<file path="src/rtl/line_fill_arbiter.sv">
// line_fill_arbiter
//   Shares one AXI read channel (AR/R) between the instruction-cache and
//   data-cache refill paths. The arbiter grants one requester, issues one
//   burst for it, assembles the returned beats into a full cache line, and
//   returns that line with a one-cycle valid pulse.
//
// Optional build macro:
//   CRITICAL_WORD_FIRST_EN - issue a WRAP burst starting at the missed word.
//                            Beats are placed at wrapped word indices.
//                            Without it, bursts are line-aligned INCR bursts
//                            starting at word 0.
//
// Ports:
//   clk, reset          clock; synchronous active-high reset
//   req_valid[1:0]      refill requests (bit1 icache, bit0 dcache), held until resp_valid
//   req_addr_i/_d       miss addresses of the icache / dcache
//   req_grant[1:0]      one-hot pulse on the AR handshake for the grantee
//   resp_valid[1:0]     one-hot pulse, line ready for the grantee
//   resp_err            error flag, qualified by resp_valid
//   resp_line           assembled line, stable until the next fill begins
//   busy                FSM not idle
//   m_axi_ar*           AXI read-address channel (master side)
//   m_axi_r*            AXI read-data channel (master side)

module line_fill_arbiter #(
  parameter int ID_WIDTH   = 13,
  parameter int ADDR_WIDTH = 64,
  parameter int DATA_WIDTH = 64,
  parameter int BEATS      = 8
) (
  input  logic                        clk,
  input  logic                        reset,
  input  logic [1:0]                  req_valid,
  input  logic [ADDR_WIDTH-1:0]       req_addr_i,
  input  logic [ADDR_WIDTH-1:0]       req_addr_d,
  output logic [1:0]                  req_grant,
  output logic [1:0]                  resp_valid,
  output logic                        resp_err,
  output logic [BEATS*DATA_WIDTH-1:0] resp_line,
  output logic                        busy,
  output logic [ID_WIDTH-1:0]         m_axi_arid,
  output logic [ADDR_WIDTH-1:0]       m_axi_araddr,
  output logic [7:0]                  m_axi_arlen,
  output logic [2:0]                  m_axi_arsize,
  output logic [1:0]                  m_axi_arburst,
  output logic                        m_axi_arvalid,
  input  logic                        m_axi_arready,
  input  logic [ID_WIDTH-1:0]         m_axi_rid,
  input  logic [DATA_WIDTH-1:0]       m_axi_rdata,
  input  logic [1:0]                  m_axi_rresp,
  input  logic                        m_axi_rlast,
  input  logic                        m_axi_rvalid,
  output logic                        m_axi_rready
);

  localparam int LINE_W   = BEATS * DATA_WIDTH;
  localparam int IW       = $clog2(BEATS);           // word index width
  localparam int CW       = IW + 1;                  // beat count must reach BEATS
  localparam int LINE_OFF = $clog2(LINE_W / 8);
  localparam int WORD_OFF = $clog2(DATA_WIDTH / 8);
  localparam logic [CW-1:0] CNT_FULL = CW'(BEATS);
  localparam logic [CW-1:0] CNT_LAST = CW'(BEATS - 1);

`ifdef CRITICAL_WORD_FIRST_EN
  localparam int         ALIGN = WORD_OFF;
  localparam logic [1:0] BURST = 2'b10;  // WRAP
`else
  localparam int         ALIGN = LINE_OFF;
  localparam logic [1:0] BURST = 2'b01;  // INCR
`endif
  localparam logic [ADDR_WIDTH-1:0] ADDR_MASK = {ADDR_WIDTH{1'b1}} << ALIGN;

  typedef enum logic [1:0] {IDLE, ADDR, DATA, RESP} state_t;

  state_t                              state_q, state_d;
  logic                                gnt_q;         // 1 = icache, 0 = dcache
  logic                                last_grant_q;
  logic                                err_q;
  logic [ADDR_WIDTH-1:0]               addr_q;
  logic [CW-1:0]                       cnt_q;         // beats accepted so far
  logic [IW-1:0]                       start_q;       // word index of the first beat
  logic [BEATS-1:0][DATA_WIDTH-1:0]    line_q;

  logic                  gnt_sel;
  logic [ADDR_WIDTH-1:0] sel_addr;
  logic [IW-1:0]         sel_start;
  logic [IW-1:0]         wr_idx;
  logic                  beat_hit;
  logic                  beat_store;

  // Round-robin only matters on a tie; a lone requester always wins.
  always_comb begin
    unique case (req_valid)
      2'b10:   gnt_sel = 1'b1;
      2'b01:   gnt_sel = 1'b0;
      default: gnt_sel = ~last_grant_q;
    endcase
  end

  assign sel_addr = gnt_sel ? req_addr_i : req_addr_d;
`ifdef CRITICAL_WORD_FIRST_EN
  assign sel_start = sel_addr[LINE_OFF-1:WORD_OFF];
`else
  assign sel_start = '0;
`endif

  // IW-bit add wraps modulo BEATS, which is what a WRAP burst needs.
  assign wr_idx     = start_q + cnt_q[IW-1:0];
  assign beat_hit   = (state_q == DATA) && m_axi_rvalid && (m_axi_rid == m_axi_arid);
  // Matching beats beyond BEATS are consumed but not stored.
  assign beat_store = beat_hit && (cnt_q != CNT_FULL);

  // NOTE: sequential state uses non-blocking assignments so every register
  // samples pre-edge values regardless of statement order.
  always_ff @(posedge clk) begin
    if (reset) state_q <= IDLE;
    else       state_q <= state_d;
  end

  always_comb begin
    // NOTE: every output of this block gets a default first, so no path
    // leaves a signal unassigned and no latch is inferred.
    state_d       = state_q;
    m_axi_arvalid = 1'b0;
    req_grant     = 2'b00;
    resp_valid    = 2'b00;
    resp_err      = 1'b0;
    unique case (state_q)
      IDLE: if (|req_valid) state_d = ADDR;
      ADDR: begin
        m_axi_arvalid = 1'b1;
        if (m_axi_arready) begin
          req_grant[gnt_q] = 1'b1;
          state_d          = DATA;
        end
      end
      DATA: if (beat_hit && m_axi_rlast) state_d = RESP;
      RESP: begin
        // A requester that gave up gets nothing; the line is dropped silently.
        resp_valid[gnt_q] = req_valid[gnt_q];
        resp_err          = err_q && req_valid[gnt_q];
        state_d           = IDLE;
      end
      default: state_d = IDLE;
    endcase
  end

  always_ff @(posedge clk) begin
    if (reset) begin
      gnt_q        <= 1'b0;
      last_grant_q <= 1'b1;  // icache, so the first tie goes to the dcache
      err_q        <= 1'b0;
      addr_q       <= '0;
      cnt_q        <= '0;
      start_q      <= '0;
      // NOTE: the line buffer is plain flops driven straight to the port, so
      // it is reset to a defined value rather than left as unreset storage.
      line_q       <= '0;
    end else begin
      if (state_q == IDLE && |req_valid) begin
        gnt_q   <= gnt_sel;
        addr_q  <= sel_addr & ADDR_MASK;
        start_q <= sel_start;
        cnt_q   <= '0;
        err_q   <= 1'b0;
      end
      if (state_q == ADDR && m_axi_arready) last_grant_q <= gnt_q;
      if (beat_store) begin
        line_q[wr_idx] <= m_axi_rdata;
        cnt_q          <= cnt_q + 1'b1;
        if (m_axi_rresp != 2'b00) err_q <= 1'b1;
      end
      // Length check is on beats accepted, so it also holds for wrapped bursts.
      if (beat_hit && m_axi_rlast && cnt_q != CNT_LAST) err_q <= 1'b1;
    end
  end

  assign m_axi_arid    = {{(ID_WIDTH-1){1'b0}}, gnt_q};
  assign m_axi_araddr  = addr_q;
  assign m_axi_arlen   = 8'(BEATS - 1);
  assign m_axi_arsize  = 3'(WORD_OFF);
  assign m_axi_arburst = BURST;
  assign m_axi_rready  = 1'b1;  // always drains, including stray beats
  assign busy          = (state_q != IDLE);
  assign resp_line     = line_q;

endmodule

</file>
<file path="config.mk">
export PLATFORM = asap7
export DESIGN_NAME = line_fill_arbiter
export DESIGN_NICKNAME = d
export VERILOG_FILES = /design/src/rtl/line_fill_arbiter.sv
export SDC_FILE = /design/constraint.sdc
export NUM_CORES = 1
export LEC_CHECK = 0
export ABC_AREA = 1
export BUFFER_PORTS_ARGS = -buffer_cell BUFx3_ASAP7_75t_R
export CAP_MARGIN = 20
export CELL_PAD_IN_SITES_DETAIL_PLACEMENT = 0
export CELL_PAD_IN_SITES_GLOBAL_PLACEMENT = 1
export CORE_MARGIN = 2.5
export CORE_UTILIZATION = 38
export CORNER = BC
export CTS_CLUSTER_SIZE = 30
export DETAILED_ROUTE_END_ITERATION = 7
export PLACE_DENSITY_LB_ADDON = 0.2
export SLEW_MARGIN = 5
export SYNTH_ARGS = -nofsm -noshare
export SYNTH_HDL_FRONTEND = slang
export SYNTH_SLANG_ARGS = --single-unit
</file>
<file path="constraint.sdc">
# times in ps, capacitances in fF
create_clock -name clk -period 250 [get_ports clk]
set_input_delay 37.5 -clock clk [delete_from_list [all_inputs] [get_ports clk]]
set_output_delay 37.5 -clock clk [all_outputs]
set_load 10 [all_outputs]
</file>
<file path="asap7_excerpts/config.mk">
# Some lines of asap7/config.mk
# The design's config.mk overrides what is set with ?=.
export DONT_USE_CELLS          = *x1p*_ASAP7* *xp*_ASAP7*
export DONT_USE_CELLS          += SDF* ICG*
export MIN_ROUTING_LAYER       ?= M2
export MIN_CLK_ROUTING_LAYER   ?= M4
export MAX_ROUTING_LAYER       ?= M7
</file>
<file path="asap7_excerpts/tech.lef">
# Some lines of asap7/lef/asap7_tech_1x_201209.lef
LAYER M1
  TYPE ROUTING ;
  DIRECTION VERTICAL ;
  PITCH 0.036 ;
  WIDTH 0.018 ;
END M1
LAYER M2
  TYPE ROUTING ;
  DIRECTION HORIZONTAL ;
  WIDTH 0.018 ;
  PITCH 0.045 0.036 ;
END M2
LAYER M3
  TYPE ROUTING ;
  DIRECTION VERTICAL ;
  PITCH 0.036 ;
  WIDTH 0.018 ;
END M3
LAYER M4
  TYPE ROUTING ;
  DIRECTION HORIZONTAL ;
  PITCH 0.048 ;
  WIDTH 0.024 ;
END M4
LAYER M5
  TYPE ROUTING ;
  DIRECTION VERTICAL ;
  PITCH 0.048 ;
  WIDTH 0.024 ;
END M5
LAYER M6
  TYPE ROUTING ;
  DIRECTION HORIZONTAL ;
  PITCH 0.064 ;
  WIDTH 0.032 ;
END M6
LAYER M7
  TYPE ROUTING ;
  DIRECTION VERTICAL ;
  PITCH 0.064 ;
  WIDTH 0.032 ;
  TYPE ROUTING ;
  DIRECTION VERTICAL ;
END M7
# Some lines of asap7/lef/asap7sc7p5t_28_R_1x_220121a.lef
SITE asap7sc7p5t
  CLASS CORE ;
  SIZE 0.054 BY 0.270 ;
END asap7sc7p5t
</file>
<file path="asap7_excerpts/setRC.tcl">
# Some lines of asap7/setRC.tcl
# kohm/um and fF/um, for estimates until the routed wires are extracted.
set_layer_rc -layer M2 -resistance 4.62311E-02 -capacitance 1.84542E-01
set_layer_rc -layer M3 -resistance 3.63251E-02 -capacitance 1.53955E-01
set_layer_rc -layer M4 -resistance 2.03083E-02 -capacitance 1.89434E-01
set_layer_rc -layer M5 -resistance 1.93005E-02 -capacitance 1.71593E-01
set_layer_rc -layer M6 -resistance 1.18619E-02 -capacitance 1.76146E-01
set_layer_rc -layer M7 -resistance 1.25311E-02 -capacitance 1.47030E-01
set_wire_rc -signal -resistance 3.23151E-02 -capacitance 1.73323E-01
set_wire_rc -clock -resistance 5.13971E-02 -capacitance 1.44549E-01
</file>
<file path="asap7_excerpts/cells.lib">
/* Excerpt of the cell library that the flow read, with its values unchanged. Cells: for some kinds
   of gate, the type with the most instances after synthesis of the first run. It also covers part
   of the worst setup path after layout of the first run. Delay tables are given for some arcs of
   that path. Further tables are examples, with their first few index points only. All files have
   the units and conditions of the first. Other cells, attributes and tables are omitted. */
/* asap7/lib/NLDM/asap7sc7p5t_AO_RVT_FF_nldm_211120.lib.gz */
library (asap7sc7p5t_AO_RVT_FF_nldm_211120) {
  delay_model : table_lookup;
  capacitive_load_unit (1,ff);
  leakage_power_unit : "1pW";
  time_unit : "1ps";
  voltage_unit : "1V";
  nom_temperature : 0;
  nom_voltage : 0.77;
  operating_conditions (PVT_0P77V_0C) {
    process : 1;
    temperature : 0;
    voltage : 0.77;
  }
  lu_table_template (delay_template_7x7_x1) {
    variable_1 : input_net_transition;
    variable_2 : total_output_net_capacitance;
  }
  cell (AOI21x1_ASAP7_75t_R) {
    area : 0.11664;
    leakage_power () {
      value : 80.7926;
    }
    pin (Y) {
      direction : output;
      function : "(!A1 * !B) + (!A2 * !B)";
      timing () {
        related_pin : "A2";
        timing_sense : negative_unate;
        timing_type : combinational;
        cell_fall (delay_template_7x7_x1) {
          index_1 ("5, 10, 20, 40, 80, 160, 320");
          index_2 ("0.36, 0.72, 1.44, 2.88, 5.76, 11.52, 23.04");
          values ( \
            "5.28739, 6.04325, 7.53782, 10.4532, 16.2292, 27.7124, 50.6482", \
            "6.09042, 6.92913, 8.51255, 11.4528, 17.2284, 28.7081, 51.6415", \
            "7.27869, 8.257, 10.0469, 13.3079, 19.2672, 30.7599, 53.7138", \
            "8.80713, 10.0276, 12.2812, 16.0728, 22.8223, 34.6304, 57.8211", \
            "10.6259, 12.1806, 15.0858, 19.9442, 28.0086, 41.7777, 65.9898", \
            "12.4408, 14.5163, 18.3379, 24.6605, 35.0639, 52.0002, 79.5006", \
            "13.6855, 16.3585, 21.3921, 29.8121, 43.5337, 65.3478, 99.3846" \
          );
        }
      }
    }
    pin (A1) {
      direction : input;
      capacitance : 1.23979;
      rise_capacitance : 1.22328;
      fall_capacitance : 1.23979;
    }
    pin (A2) {
      direction : input;
      capacitance : 1.08977;
      rise_capacitance : 1.08884;
      fall_capacitance : 1.08977;
    }
    pin (B) {
      direction : input;
      capacitance : 1.24162;
      rise_capacitance : 1.24162;
      fall_capacitance : 1.23913;
    }
  }
}
/* asap7/lib/NLDM/asap7sc7p5t_INVBUF_RVT_FF_nldm_220122.lib.gz */
library (asap7sc7p5t_INVBUF_RVT_FF_nldm_211120) {
  cell (BUFx2_ASAP7_75t_R) {
    area : 0.0729;
    leakage_power () {
      value : 86.9786;
    }
    pin (Y) {
      direction : output;
      function : "A";
    }
    pin (A) {
      direction : input;
      capacitance : 0.577042;
      rise_capacitance : 0.577042;
      fall_capacitance : 0.576706;
    }
  }
  cell (INVx1_ASAP7_75t_R) {
    area : 0.04374;
    leakage_power () {
      value : 32.6162;
    }
    pin (Y) {
      direction : output;
      function : "!A";
    }
    pin (A) {
      direction : input;
      capacitance : 0.683716;
      rise_capacitance : 0.683678;
      fall_capacitance : 0.683716;
    }
  }
}
/* asap7/lib/NLDM/asap7sc7p5t_OA_RVT_FF_nldm_211120.lib.gz */
library (asap7sc7p5t_OA_RVT_FF_nldm_211120) {
  cell (OA21x2_ASAP7_75t_R) {
    area : 0.10206;
    leakage_power () {
      value : 118.393;
    }
    pin (Y) {
      direction : output;
      function : "(A1 * B) + (A2 * B)";
    }
    pin (A1) {
      direction : input;
      capacitance : 0.618357;
      rise_capacitance : 0.61012;
      fall_capacitance : 0.618357;
    }
    pin (A2) {
      direction : input;
      capacitance : 0.64849;
      rise_capacitance : 0.64849;
      fall_capacitance : 0.648421;
    }
    pin (B) {
      direction : input;
      capacitance : 0.636321;
      rise_capacitance : 0.636321;
      fall_capacitance : 0.629252;
    }
  }
}
/* asap7/lib/NLDM/asap7sc7p5t_SIMPLE_RVT_FF_nldm_211120.lib.gz */
library (asap7sc7p5t_SIMPLE_RVT_FF_nldm_250407) {
  lu_table_template (delay_template_7x7) {
    variable_1 : input_net_transition;
    variable_2 : total_output_net_capacitance;
  }
  cell (NAND3x1_ASAP7_75t_R) {
    area : 0.16038;
    pin (Y) {
      direction : output;
      function : "(!A) + (!B) + (!C)";
      timing () {
        related_pin : "C";
        timing_sense : negative_unate;
        timing_type : combinational;
        cell_rise (delay_template_7x7) {
          index_1 ("5, 10, 20, 40, 80, 160, 320");
          index_2 ("0.72, 1.44, 2.88, 5.76, 11.52, 23.04, 46.08");
          values ( \
            "10.8829, 12.9302, 16.903, 24.6576, 39.9629, 70.4308, 131.238", \
            "12.5021, 14.5585, 18.5541, 26.3416, 41.675, 72.1383, 132.94", \
            "15.8824, 17.9823, 21.9882, 29.7872, 45.1398, 75.6338, 136.461", \
            "21.3146, 23.981, 28.7165, 36.8085, 52.1741, 82.6925, 143.536", \
            "29.3303, 32.8168, 38.9206, 49.321, 66.3438, 96.8911, 157.764", \
            "41.6878, 46.1812, 53.8823, 67.5979, 89.7058, 125.17, 186.273", \
            "61.5529, 67.1252, 77.2317, 94.8229, 123.673, 170.141, 242.451" \
          );
        }
      }
    }
    pin (A) {
      direction : input;
      capacitance : 1.42068;
      rise_capacitance : 1.41627;
      fall_capacitance : 1.42068;
    }
    pin (B) {
      direction : input;
      capacitance : 1.38196;
      rise_capacitance : 1.38196;
      fall_capacitance : 1.33708;
    }
    pin (C) {
      direction : input;
      capacitance : 1.33341;
      rise_capacitance : 1.33341;
      fall_capacitance : 1.28371;
    }
  }
}
/* asap7/lib/NLDM/asap7sc7p5t_SEQ_RVT_FF_nldm_220123.lib */
library (asap7sc7p5t_SEQ_RVT_FF_nldm_220123) {
  power_lut_template (passive_power_template_7x1) {
    variable_1 : input_transition_time;
  }
  cell (DFFHQNx1_ASAP7_75t_R) {
    area : 0.2916;
    leakage_power () {
      value : 150.698;
    }
    pin (QN) {
      direction : output;
      function : "IQN";
    }
    pin (CLK) {
      direction : input;
      capacitance : 0.52201;
      rise_capacitance : 0.517449;
      fall_capacitance : 0.52201;
      internal_power () {
        when : "(!D * !QN)";
        fall_power (passive_power_template_7x1) {
          index_1 ("5, 10, 20");
          values ( \
            "0.729938, 0.724046, 0.718802" \
          );
        }
      }
    }
    pin (D) {
      direction : input;
      capacitance : 0.62135;
      rise_capacitance : 0.62135;
      fall_capacitance : 0.619256;
    }
    ff (IQN,IQNN) {
      clocked_on : "CLK";
      next_state : "!D";
    }
  }
}
</file>
# Word level (Yosys, flattened, before mapping)
# Cells that the tools add are included.
# op_classes
addsub	1
order_cmp	4
n_eq_ne	11
n_mux	24
n_bitwise	2
n_reduce_logical	16
# ops
op	n
bitwise mux 512 bit	1
demux 64 bit (select 3 bit)	1
2-to-1 mux 64 bit	2
equality test 13 x 1 -> 1 bit	1
2-to-1 mux 2 bit	6
logical AND 1 bit	10
2-to-1 mux 1 bit	9
2-to-1 mux 4 bit	2
case mux 2 bit (4 select lines)	1
equality test 2 bit (second input constant)	3
nonzero test 2 bit	3
adder 4 x 1 -> 4 bit (second input constant)	1
equality test 2 x 1 -> 1 bit (second input constant)	2
less-than comparator 3 x 4 -> 1 bit (second input constant)	1
inequality test 2 bit (second input constant)	2
inequality test 4 x 3 -> 1 bit (second input constant)	1
inequality test 4 bit (second input constant)	1
greater-or-equal comparator 3 x 1 -> 1 bit (second input constant)	1
AND reduction 3 bit	1
bitwise AND 2 bit	1
zero test 2 bit	1
less-than comparator 1 x 2 -> 1 bit (second input constant)	1
inequality test 2 x 1 -> 1 bit (second input constant)	1
case mux 1 bit (2 select lines)	1
other kinds (4)	4
# word_totals
regBits	579
wordCells	72

# Logic depth before layout (Yosys ltp)
# Gate-level depths: netlist of the first run.
# logic_depth
ltp_word	6
depth_mapped	11
ltp_nobuf	9

# Worst setup path after synthesis of the first run
# Ideal clock, no wire load.
# synth_timing
path_type	register -> register
startpoint	register state_q[1]
endpoint	register gnt_q
t_arrival_ps	230.3
required_ps	234.9
path_slack_ps	4.6
path_stages_with_launch	7
path_cell_list	DFFHQNx1 -> NAND2x1 -> NOR2x1 -> INVx1 -> BUFx2 -> BUFx2 -> OA21x2
# synth_via
elab_chain_len	2
# synth_lines
element	line_no	source
start, declared	75	state_t state_q, state_d;
start signal, assigned	117	else state_q <= state_d;
zero test 2 bit	160	if (state_q == IDLE && |req_valid) begin
logical AND 1 bit	160	
end signal, assigned	161	gnt_q <= gnt_sel;
end, declared	76	logic gnt_q;
# Every way passes these cells.
# A chain may end at the register's enable or synchronous reset.

# Final worst setup path of the first run
# layout_timing
startpoint	register cnt_q[2]
endpoint	register line_q (netlist bit resp_line[414])
# layout_via
elab_chain_len	5
# layout_lines
element	line_no	source
start, declared	80	logic [CW-1:0] cnt_q;
start signal, assigned	170	cnt_q <= cnt_q + 1'b1;
less-than comparator 3 x 4 -> 1 bit (implied by the code) / greater-or-equal comparator 3 x 1 -> 1 bit (equally long branches)	169	line_q[wr_idx] <= m_axi_rdata;
logical AND 1 bit (implied by the code)	169	
2-to-1 mux 64 bit (implied by the code)	169	
demux 64 bit (select 3 bit)	169	
bitwise mux 512 bit	169	
end signal, assigned by index	169	
end, declared	82	logic [BEATS-1:0][DATA_WIDTH-1:0] line_q;
# Several ways; a longest one is shown, not always the timed one.

# Use of the excerpt's cells after synthesis of the first run
# synth_cells_by_type
cell_type	n	total_area_um2
INVx1	652	28.518
DFFHQNx1	579	168.836
AOI21x1	322	37.558
BUFx2	271	19.756
OA21x2	264	26.944
NAND3x1	130	20.849
types not in the excerpt (20)	1097	102.497
all cells	3315	404.960

# Worst setup path after layout of the first run, arc by arc
# With extracted wires. A load is pins plus wire; the timer also models wire resistance, so a delay can differ from the table's value at that load.
# layout_launch
path_type	register -> register
launch_clk_at_ps	72.6
# layout_path_arcs
cell_type	pins	edge_in_out	wire_delay_in_ps	in_slew_ps	fanout	output_load_fF	arc_delay_ps
DFFHQNx3	CLK -> QN	rise -> rise	0.0	15.0	5	5.38	54.1
INVx3	A -> Y	rise -> fall	1.2	27.0	2	2.10	7.6
BUFx6f	A -> Y	fall -> fall	0.1	9.5	22	33.04	17.3
BUFx6f	A -> Y	fall -> fall	24.1	79.7	46	73.25	33.2
NAND3x1	C -> Y	fall -> rise	61.2	196.2	1	1.21	49.4
AOI21x1	A2 -> Y	rise -> fall	0.1	46.3	1	0.80	10.6
# layout_capture
t_arrival_ps	331.7
required_ps	315.6
path_slack_ps	-16.1

==> results.tsv, run 1 <==
metric	value	unit
outcome	finished, violations left	
violations	setup timing	
synth.largest_area_cell	DFFHQNx1	
synth_seq_cells	579	
vias_per_cell	6.91	
core	1060	µm²
synthFlopType	DFFHQNx1	
powerDensity	13900	nW/µm²
cts_max_path_buffers	3	
dpl_cell_area	479	µm²
synth_area	405	µm²
drc	0	
clock_sinks	579	
min_period_over_period	106	%
fillers	5755	
die_area	1420	µm²
grt_pass1_wl	19500	µm
finalCriticalPeriod	266	ps
setup.worst_path.end_class	flop	
first_iter_violations	521	
timing.slew.headroom	34.8	%
synth.most_common_cell	INVx1	
portBuffers	779	
yosys.area_share.xor_xnor	0.0792	%
slew_viol_final	0	
ant_nets	0	
crit_fanout	46	
drive_above_1_share	41.8	%
rsz0062_at_grt	true	
hp-start	m_axi_rdata[51]	
die_height	37.6	µm
finalSetupViolations	65	
final_nets	4632	
clk_pin_slew	15	ps
grt_max_degree	103	
dp_hpwl	10600	µm
grt_use_total	11.3	%
overflow	0	
num_antenna_cells	0	
wire_per_inst	2.98	µm
place_inst	4263	
cts_buffers	34	
synth-compound-area-share	22.3	%
synth_warnings	1	
start_util	38.4	%
synthAdderAreaFrac	0	%
finClkSkew	7.64	ps
synth_common_cells	INVx1 (652), DFFHQNx1 (579), AOI21x1 (322)	
r2r-end	resp_line[414]$_SDFFE_PP0P_	
worst_slack	-16.1	ps
via_count	32800	
place_congestion	0.574	
min_to	resp_line[243]$_SDFFE_PP0P_	
start_kind	flop	
drt_first_pass_iters	5	
critPathKind	flop to flop	
cts_root_buf	BUFx8	
crit_arrival	332	ps
die_w	37.6	µm
final_hold_viol_count	0	
drv_cap	0	
hold_path_class	input pin to flop	
synthSimpleGateAreaFrac	23.4	%
tightest_slew	209	ps
synth_comb_area_leader	simple AND/OR/NAND/NOR gates	
postSynthCellCount	3315	
stdcell_area	536	µm²
rr_worst_depth	5	
avgSynthCellArea	0.122	µm²
multi_input_area	191	µm²
fmax	3760	MHz
p_leak	396	nW
peakVddDrop	8.42	mV
routed_wirelength	14200	µm
yosysUniqueCellTypes	26	
clk_latency	73	ps
grt_pass1_vias	28300	
critical_path_required	316	ps
async_flop_share	0	%
cts_tree	done	
yosysTopAreaCellShare	41.7	%
regArea	169	µm²
synth.area.top_cells	DFFHQNx1 (42%), AOI21x1 (9.3%), INVx1 (7.0%)	
num_rows	120	
r2r_slack	-16	ps
area_growth	32.4	%
ioPinCount	824	
rr_startpoint	cnt_q[2]$_SDFFE_PP0P_	
min_path_cells	4	
ys_seq_area_share	41.7	%
cts.htree.levels	2	
fin_cells	4744	
## worst max-delay path: stages, from the launching register on
cell and delay [ps]:
DFFHQNx3 54, INVx3 8, BUFx6f 17, BUFx6f 33
NAND3x1 49, AOI21x1 11
## how the worst max path moves through the flow
stage,slack (ps),endpoint,from,cells after the start
after floorplan,5,gnt_q$_SDFFE_PP0P_,state_q[1]$_SDFFE_PP0P_,6
after global placement,-4,resp_line[211]$_SDFFE_PP0P_,m_axi_rid[1],10
after detailed placement,-6,resp_line[211]$_SDFFE_PP0P_,m_axi_rid[9],10
after CTS,-1,resp_err,state_q[0]$_SDFFE_PP0P_,5
after global routing,-20,resp_line[416]$_SDFFE_PP0P_,cnt_q[2]$_SDFFE_PP0P_,5
final,-16,resp_line[414]$_SDFFE_PP0P_,cnt_q[2]$_SDFFE_PP0P_,5
## layout by cell type (no fill, tap or decap), types with 3 or more instances in the layout
cell type    n
NAND3x2     23
NAND3x1    108
AND3x1     133
TIELOx1     25
NAND2x2     21
NOR2x2       5
BUFx12f     36
AO21x1     121
BUFx4f      12
OA21x2     264
BUFx24       3
OR4x1      129
TIEHIx1      7
AOI21x1    322
AND2x4      13
NAND2x1    177
OAI21x1    130
INVx1      645
INVx3        9
DFFHQNx1   578
NOR2x1     209
BUFx6f      67
BUFx3      856
AND2x2     121
BUFx8        6
INVx2        5
BUFx16f     35
BUFx2      364
## flip-flops by register name, summed over array words and instances (netlist names)
| name | cells |
|---|---|
| resp_line | 512 |
| m_axi_araddr | 58 |
| cnt_q | 4 |
| state_q | 2 |
| err_q | 1 |
| gnt_q | 1 |
| last_grant_q | 1 |
## through the flow
step | setup slack, ps | hold WS [ps] | total power [mW] | TNS [ps] | util [%]
detailed placement | -6.16 | 36.2 | 4.62 | -192 | 45.4
global route | -20.2 | 1.16 | 7.60 | -1256 | 50.8
global placement | -4.08 | 36.5 | 4.62 | -118 | 45.4
CTS | -1.03 | 0.0322 | 7.47 | -1.03 | 49.2
floorplan | 4.59 | 34.0 | 4.33 | 0 | -
finish | -16.1 | 5.92 | 7.44 | -352 | 50.8
## per-layer routing
metal	global-route usage, %	part of all wire (%)	vias to the layer above	routed length (µm)
M6	0.0846	0.13	0	19
M3	19.9	42	2047	5990
M4	7.47	15	484	2130
M7	0	0	-	0
M1	-	-	12500	-
M2	25.5	38	17700	5450
M5	2.69	4.0	8	562
## report_power, final
| group | total [mW] | internal [mW] | switching (mW) |
|---|---|---|---|
| registers | 3.60 | 3.56 | 0.0365 |
| logic | 1.07 | 0.429 | 0.644 |
| clock network | 2.77 | 1.44 | 1.33 |
| total | 7.44 | 5.43 | 2.01 |
## layout make-up
type                       count  share of cell area (%)
inverter                     654                    5.37
tap                          301                    1.64
timing repair buffer        1330                    23.0
multi-input combinational   1787                    35.6
sequential                   579                    31.5
tie                           32                   0.261
clock buffer                  54                    2.43
clock inverter                 7                   0.152
## what timing repair did
action | CTS | global route
endpoints found under the hold margin | 328 | 0
setup buffers | 3 | 45
gates cloned | 0 | 20
hold buffers | 357 | 0
gates resized for setup | 7 | 151
pin swaps | 4 | 39
setup endpoints to repair | 16 | 307
## logic make-up after synthesis
logic type | count (synthesis)
xor+xnor | 2
simple gates | 947
compound gates | 838
buf+inv | 947
other cells | 2
flops | 579
No activity file was read; power rests on OpenSTA's default activity.
==> inputs of run 2 (changes only) <==
--- a/config.mk
+++ b/config.mk
@@ -20,3 +20,4 @@
 export SYNTH_ARGS = -nofsm -noshare
 export SYNTH_HDL_FRONTEND = slang
 export SYNTH_SLANG_ARGS = --single-unit
+export TNS_END_PERCENT = 10
==> run 2 against run 1 <==
  * Non-clock buffer count down 23
  * Hold slack worse by 0.065 ps
  * Clock skew up 0.52 ps
  * The flow still finishes with violations (setup timing)
  * Clock power about the same
  * Sequential share of layout area up 0.39 points
  * Sequential power about the same
  * Wire length down 0.66%
  * Global-route usage unchanged
  * First-iteration DRC count up 3.5%
  * Count of clock-buffer cells in the layout unchanged
==> results.tsv, run 2 (synthesis gave the netlist of run 1 again) <==
metric	value	unit
cts_tree	done	
num_rows	120	
ioPinCount	824	
wl_m4	2110	µm
start_util	38.4	%
outcome	finished, violations left	
area_growth	30.8	%
min_period_over_period	105	%
drive_above_1_share	41.1	%
worst_slack	-13.0	ps
drc	0	
dp_hpwl	10600	µm
clk_latency	73	ps
die_area	1420	µm²
tightest_slew	200	ps
fmax	3800	MHz
critical_path_required	314	ps
start_kind	flop	
drv_cap	0	
wl_m3	5930	µm
die_w	37.6	µm
post-route-util	50.2	%
vias_per_cell	6.93	
setup.worst_path.start	cnt_q[2]$_SDFFE_PP0P_	
first_iter_violations	539	
place_congestion	0.574	
hp-start	m_axi_rdata[61]	
die_height	37.6	µm
rsz0062_at_grt	true	
crit_arrival	327	ps
critPathKind	flop to flop	
timing.hold.ws	5.85	ps
peakVddDrop	8.40	mV
most-common-layout-cells	BUFx3 (848), INVx1 (645), DFFHQNx1 (578), BUFx2 (364), AOI21x1 (322)	
routed_wirelength	14100	µm
rr_startpoint	cnt_q[2]$_SDFFE_PP0P_	
cts_max_path_buffers	3	
finalCriticalPeriod	263	ps
grt_pass1_wl	19500	µm
overflow	0	
portBuffers	779	
p_leak	386	nW
fillers	5769	
ant_nets	0	
setup.worst_path.end_class	flop	
cts.htree.levels	2	
grt_use_total	11.3	%
slew_viol_final	0	
powerDensity	14000	nW/µm²
finalSetupViolations	103	
violations	setup timing	
grt_pass1_vias	28300	
drt_first_pass_iters	5	
largest_reg_flops	512	
finClkSkew	8.17	ps
grt_max_degree	103	
final_nets	4609	
num_antenna_cells	0	
cts_buffers	34	
clk_pin_slew	20	ps
regArea	169	µm²
wl_m2	5450	µm
multi_input_area	189	µm²
via_count	32700	
clock_sinks	579	
cts_root_buf	BUFx8	
hold_path_class	input pin to flop	
layout_commonest_cell	BUFx3	
core	1060	µm²
timing.slew.headroom	37.4	%
final_hold_viol_count	0	
crit_fanout	46	
wire_per_inst	2.98	µm
## run 2: changes by cell type in the layout (fill, tap and decap cells not counted), sizes merged
cell  delta
BUF     -23
## run 2: critical path, stage by stage, from the launching register on
cell,delay (ps)
DFFHQNx3,56
INVx3,8
BUFx6f,18
BUFx6f,32
NAND3x1,48
AOI21x1,10
## run 2: what timing repair did
item                                    CTS  global route
setup buffers                             3            28
hold buffers                            357             0
gates cloned                              0            11
gates resized for setup                   7            76
hold endpoints to repair                328             0
endpoints found under the setup margin   16           307
pin swaps                                 4            28
## run 2: cell type report
| type | instances | area share, % |
|---|---|---|
| Clock buffer | 54 | 2.46 |
| Clock inverter | 7 | 0.154 |
| Inverter | 654 | 5.44 |
| Multi-Input combinational cell | 1787 | 35.7 |
| Sequential cell | 579 | 31.9 |
| Tap cell | 301 | 1.66 |
| Tie cell | 32 | 0.264 |
| Timing Repair Buffer | 1307 | 22.5 |
## run 2: worst paths after layout
check | endpoint | slack, ps | depth (start not counted)
worst max-delay path | resp_line[415]$_SDFFE_PP0P_ | -13 | 5
worst min-delay path | resp_line[253]$_SDFFE_PP0P_ | 6 | 4
worst max register to register | resp_line[415]$_SDFFE_PP0P_ | -13 | 5
worst min register to register | last_grant_q$_SDFFE_PP1P_ | 36 | 1
## run 2: per-stage QoR
stage / power [mW] / std cells / worst slack, ps / TNS (ps) / cell area [µm²]
final: 7.44 / 4721 / -13.0 / -392 / 530
after CTS: 7.47 / 4684 / -1.03 / -1.03 / 520
after global placement: 4.62 / 4263 / -4.08 / -118 / 479
after global routing: 7.59 / 4721 / -27.6 / -1580 / 530
after floorplan: 4.33 / 3345 / 4.59 / 0 / 406
after detailed placement: 4.62 / 4263 / -6.16 / -192 / 479
## run 2: metal layers
layer / part of all wire (%) / global-route usage [%] / up-vias
M1: - / - / 12500
M2: 39 / 25.5 / 17700
M3: 42 / 19.9 / 2050
M4: 15 / 7.47 / 486
M5: 4.0 / 2.69 / 4
M6: 0.078 / 0.0846 / 0
M7: 0 / 0 / -
## run 2: where the power goes
group	switching, mW	internal [mW]
sequential	0.0365	3.56
combinational	0.642	0.427
clock	1.33	1.44
==> inputs of run 3 (changes only) <==
--- a/config.mk
+++ b/config.mk
@@ -5,13 +5,12 @@
 export SDC_FILE = /design/constraint.sdc
 export NUM_CORES = 1
 export LEC_CHECK = 0
-export ABC_AREA = 1
 export BUFFER_PORTS_ARGS = -buffer_cell BUFx3_ASAP7_75t_R
 export CAP_MARGIN = 20
 export CELL_PAD_IN_SITES_DETAIL_PLACEMENT = 0
 export CELL_PAD_IN_SITES_GLOBAL_PLACEMENT = 1
 export CORE_MARGIN = 2.5
-export CORE_UTILIZATION = 38
+export CORE_UTILIZATION = 36
 export CORNER = BC
 export CTS_CLUSTER_SIZE = 30
 export DETAILED_ROUTE_END_ITERATION = 7
==> run 3 against run 2 <==
  * The flow still finishes with violations (setup timing)
  * Cell area is 13% lower
  * Combinational power is 15% lower
  * Worst setup slack better by 3.1 ps
  * Fmax is 1.2% higher
  * Synthesized cell count is 18% lower
  * First-iteration DRC count is 20% higher
  * Register-to-register slack better by 3 ps
  * Via count is 13% lower
  * Final cell count is 14% lower
  * Global-route usage is 0.47 points lower
  * Die area is 8.2% lower
  * Critical endpoint is now resp_line[38]$_SDFFE_PP0P_
  * Largest power group unchanged
==> results.tsv, run 3 <==
metric	value	unit
setup.worst_path.end_class	flop	
ioPinCount	824	
worstPathCellList	XNOR2x2, OR5x1, BUFx3, OR5x2, BUFx6f, BUFx12f, NAND2x1, OA211x2	
synth_area	347	µm²
tns	-554	ps
most-common-layout-cells	BUFx3 (842), DFFHQNx1 (579), INVx1 (578), OA211x2 (572), NAND2x1 (510)	
peakVddDrop	7.16	mV
p_leak	343	nW
wl_m3	5450	µm
routed_wirelength	12300	µm
clk_latency	81	ps
synth_seq_cells	579	
avgSynthCellArea	0.127	µm²
async_flop_share	0	%
cts_root_buf	BUFx8	
switching_share	25.1	%
postSynthCellCount	2725	
r2r_slack	-10	ps
powerDensity	16100	nW/µm²
place_congestion	0.577	
timing.slew.headroom	66.8	%
pwr-share-clk	40.0	%
synth.area.top_cells	DFFHQNx1 (49%), OA211x2 (19%), NAND2x1 (13%)	
min_to	m_axi_araddr[58]$_SDFFE_PP0P_	
synth.largest_area_cell	DFFHQNx1	
die_w	36.1	µm
min_path_cells	4	
switchingPower	1.88	mW
outcome	finished, violations left	
r2r-end	resp_line[38]$_SDFFE_PP0P_	
yosysTopAreaCellShare	48.6	%
cts_max_path_buffers	3	
min_period_over_period	104	%
start_util	36.4	%
vias_per_cell	6.98	
slowest_delay	43	ps
finalCriticalPeriod	260	ps
critical_path_required	318	ps
first_iter_violations	648	
dp_hpwl	9470	µm
final_hold_viol_count	0	
cts_tree	done	
finClkSkew	9.63	ps
slew_viol_final	0	
critPathKind	flop to flop	
ant_nets	0	
critPathSlowestCell	DFFHQNx1	
fillers	4949	
grt_pass1_wl	17300	µm
layout_commonest_cell	BUFx3	
p_int	5.59	mW
overflow	0	
portBuffers	779	
wire_per_inst	3.03	µm
synth.most_common_cell	INVx1	
final_nets	3978	
drt_first_pass_iters	4	
hp-start	req_addr_i[58]	
post-route-util	48.5	%
grt_use_total	10.8	%
ys_seq_area_share	48.6	%
num_antenna_cells	0	
synth_common_cells	INVx1 (581), DFFHQNx1 (579), OA211x2 (572)	
finalPower	7.47	mW
clock_sinks	579	
violations	setup timing	
area_growth	33.3	%
wl_m2	4270	µm
drive_above_1_share	52.7	%
start_kind	flop	
grt_max_degree	89	
core	954	µm²
fmax	3850	MHz
drv_cap	0	
synth_warnings	1	
drc	0	
largest_reg_flops	512	
cts.htree.levels	1	
synthFlopType	DFFHQNx1	
crit_arrival	328	ps
cts_buffers	31	
rr_worst_depth	8	
num_rows	114	
rr_startpoint	gnt_q$_SDFFE_PP0P_	
worst_slack	-9.90	ps
hold_path_class	input pin to flop	
clk_pin_slew	15	ps
grt_pass1_vias	26200	
tightest_slew	106	ps
die_area	1300	µm²
rsz0062_at_grt	true	
die_height	36.1	µm
crit_fanout	15	
power_frac_seq	47.7	%
finalSetupViolations	124	
combPwrFrac	12.2	%
yosysUniqueCellTypes	28	
via_count	28400	
wl_m4	1760	µm
==> run 3: worst max-delay path, delay by kind of cell (launching register included) <==
| family | cells | cell delay, ps |
|---|---|---|
| simple gates | 3 | 90 |
| buf+inv | 3 | 56 |
| flops | 1 | 43 |
| xor+xnor | 1 | 28 |
| compound gates | 1 | 20 |
==> run 3: through the flow <==
stage / worst slack [ps] / hold WS, ps / cells / area, µm²
global route: -16.9 / 1.02 / 4074 / 463
detailed placement: -33.2 / 49.9 / 3720 / 422
global placement: -29.5 / 49.4 / 3720 / 422
floorplan: 3.59 / 47.7 / 2755 / 349
CTS: -9.49 / 0.0295 / 4070 / 461
finish: -9.90 / 7.22 / 4074 / 463
==> run 3: kinds of logic (layout without fill, tap and decap cells) <==
family | after synthesis | in the layout | share of synthesized area, %
flops | 579 | 579 | 48.6
xor+xnor | 2 | 2 | 0.0924
fa+ha+maj | 2 | 2 | 0.0756
compound gates | 585 | 585 | 19.6
buf+inv | 819 | 1852 | 12.9
other cells | 2 | 32 | 0.0252
simple gates | 736 | 736 | 18.7
==> run 3: per-layer routing <==
layer,global-route usage (%),vias to the layer above,share of wire [%]
M3,20.5,1933,44
M7,0,-,0
M4,6.75,540,14
M2,21.6,15200,35
M5,4.19,4,7.0
M6,0,0,0
M1,-,10700,-
==> run 3: how the worst max path moves through the flow <==
stage | startpoint | end | slack, ps | depth (start not counted)
final | gnt_q$_SDFFE_PP0P_ | resp_line[38]$_SDFFE_PP0P_ | -10 | 8
after global routing | gnt_q$_SDFFE_PP0P_ | resp_line[309]$_SDFFE_PP0P_ | -17 | 8
after CTS | gnt_q$_SDFFE_PP0P_ | resp_line[310]$_SDFFE_PP0P_ | -9 | 8
after floorplan | gnt_q$_SDFFE_PP0P_ | resp_line[441]$_SDFFE_PP0P_ | 4 | 7
after detailed placement | m_axi_rid[9] | resp_line[341]$_SDFFE_PP0P_ | -33 | 9
after global placement | m_axi_rid[9] | resp_line[341]$_SDFFE_PP0P_ | -29 | 9
==> run 3: cell type report <==
cell class / count / area [µm²] / area share (%)
well taps: 286 / 8.34 / 1.80
flip-flops and latches: 579 / 169 / 36.5
tie cells: 32 / 1.40 / 0.302
repair buffers: 1214 / 109 / 23.5
inverters: 581 / 25.5 / 5.50
clock inverters: 10 / 1.63 / 0.353
multi-input cells: 1325 / 135 / 29.1
clock buffers: 47 / 13.9 / 3.01
==> run 3: power groups by stage <==
stage	registers (mW)	clock network, mW	logic (mW)
2_1_floorplan	3.69	0	0.518
3_3_place_gp	3.69	0	0.775
3_5_place_dp	3.69	0	0.778
4_1_cts	3.57	3.02	0.912
5_1_grt	3.56	3.11	0.947
6_report	3.57	2.99	0.913
==> run 3: timing repair <==
item,CTS,global route
hold buffers,286,0
setup buffers,5,2
hold endpoints to repair,572,0
gates resized for setup,26,31
endpoints found under the setup margin,187,272
cloned,2,2
pin swaps,8,11
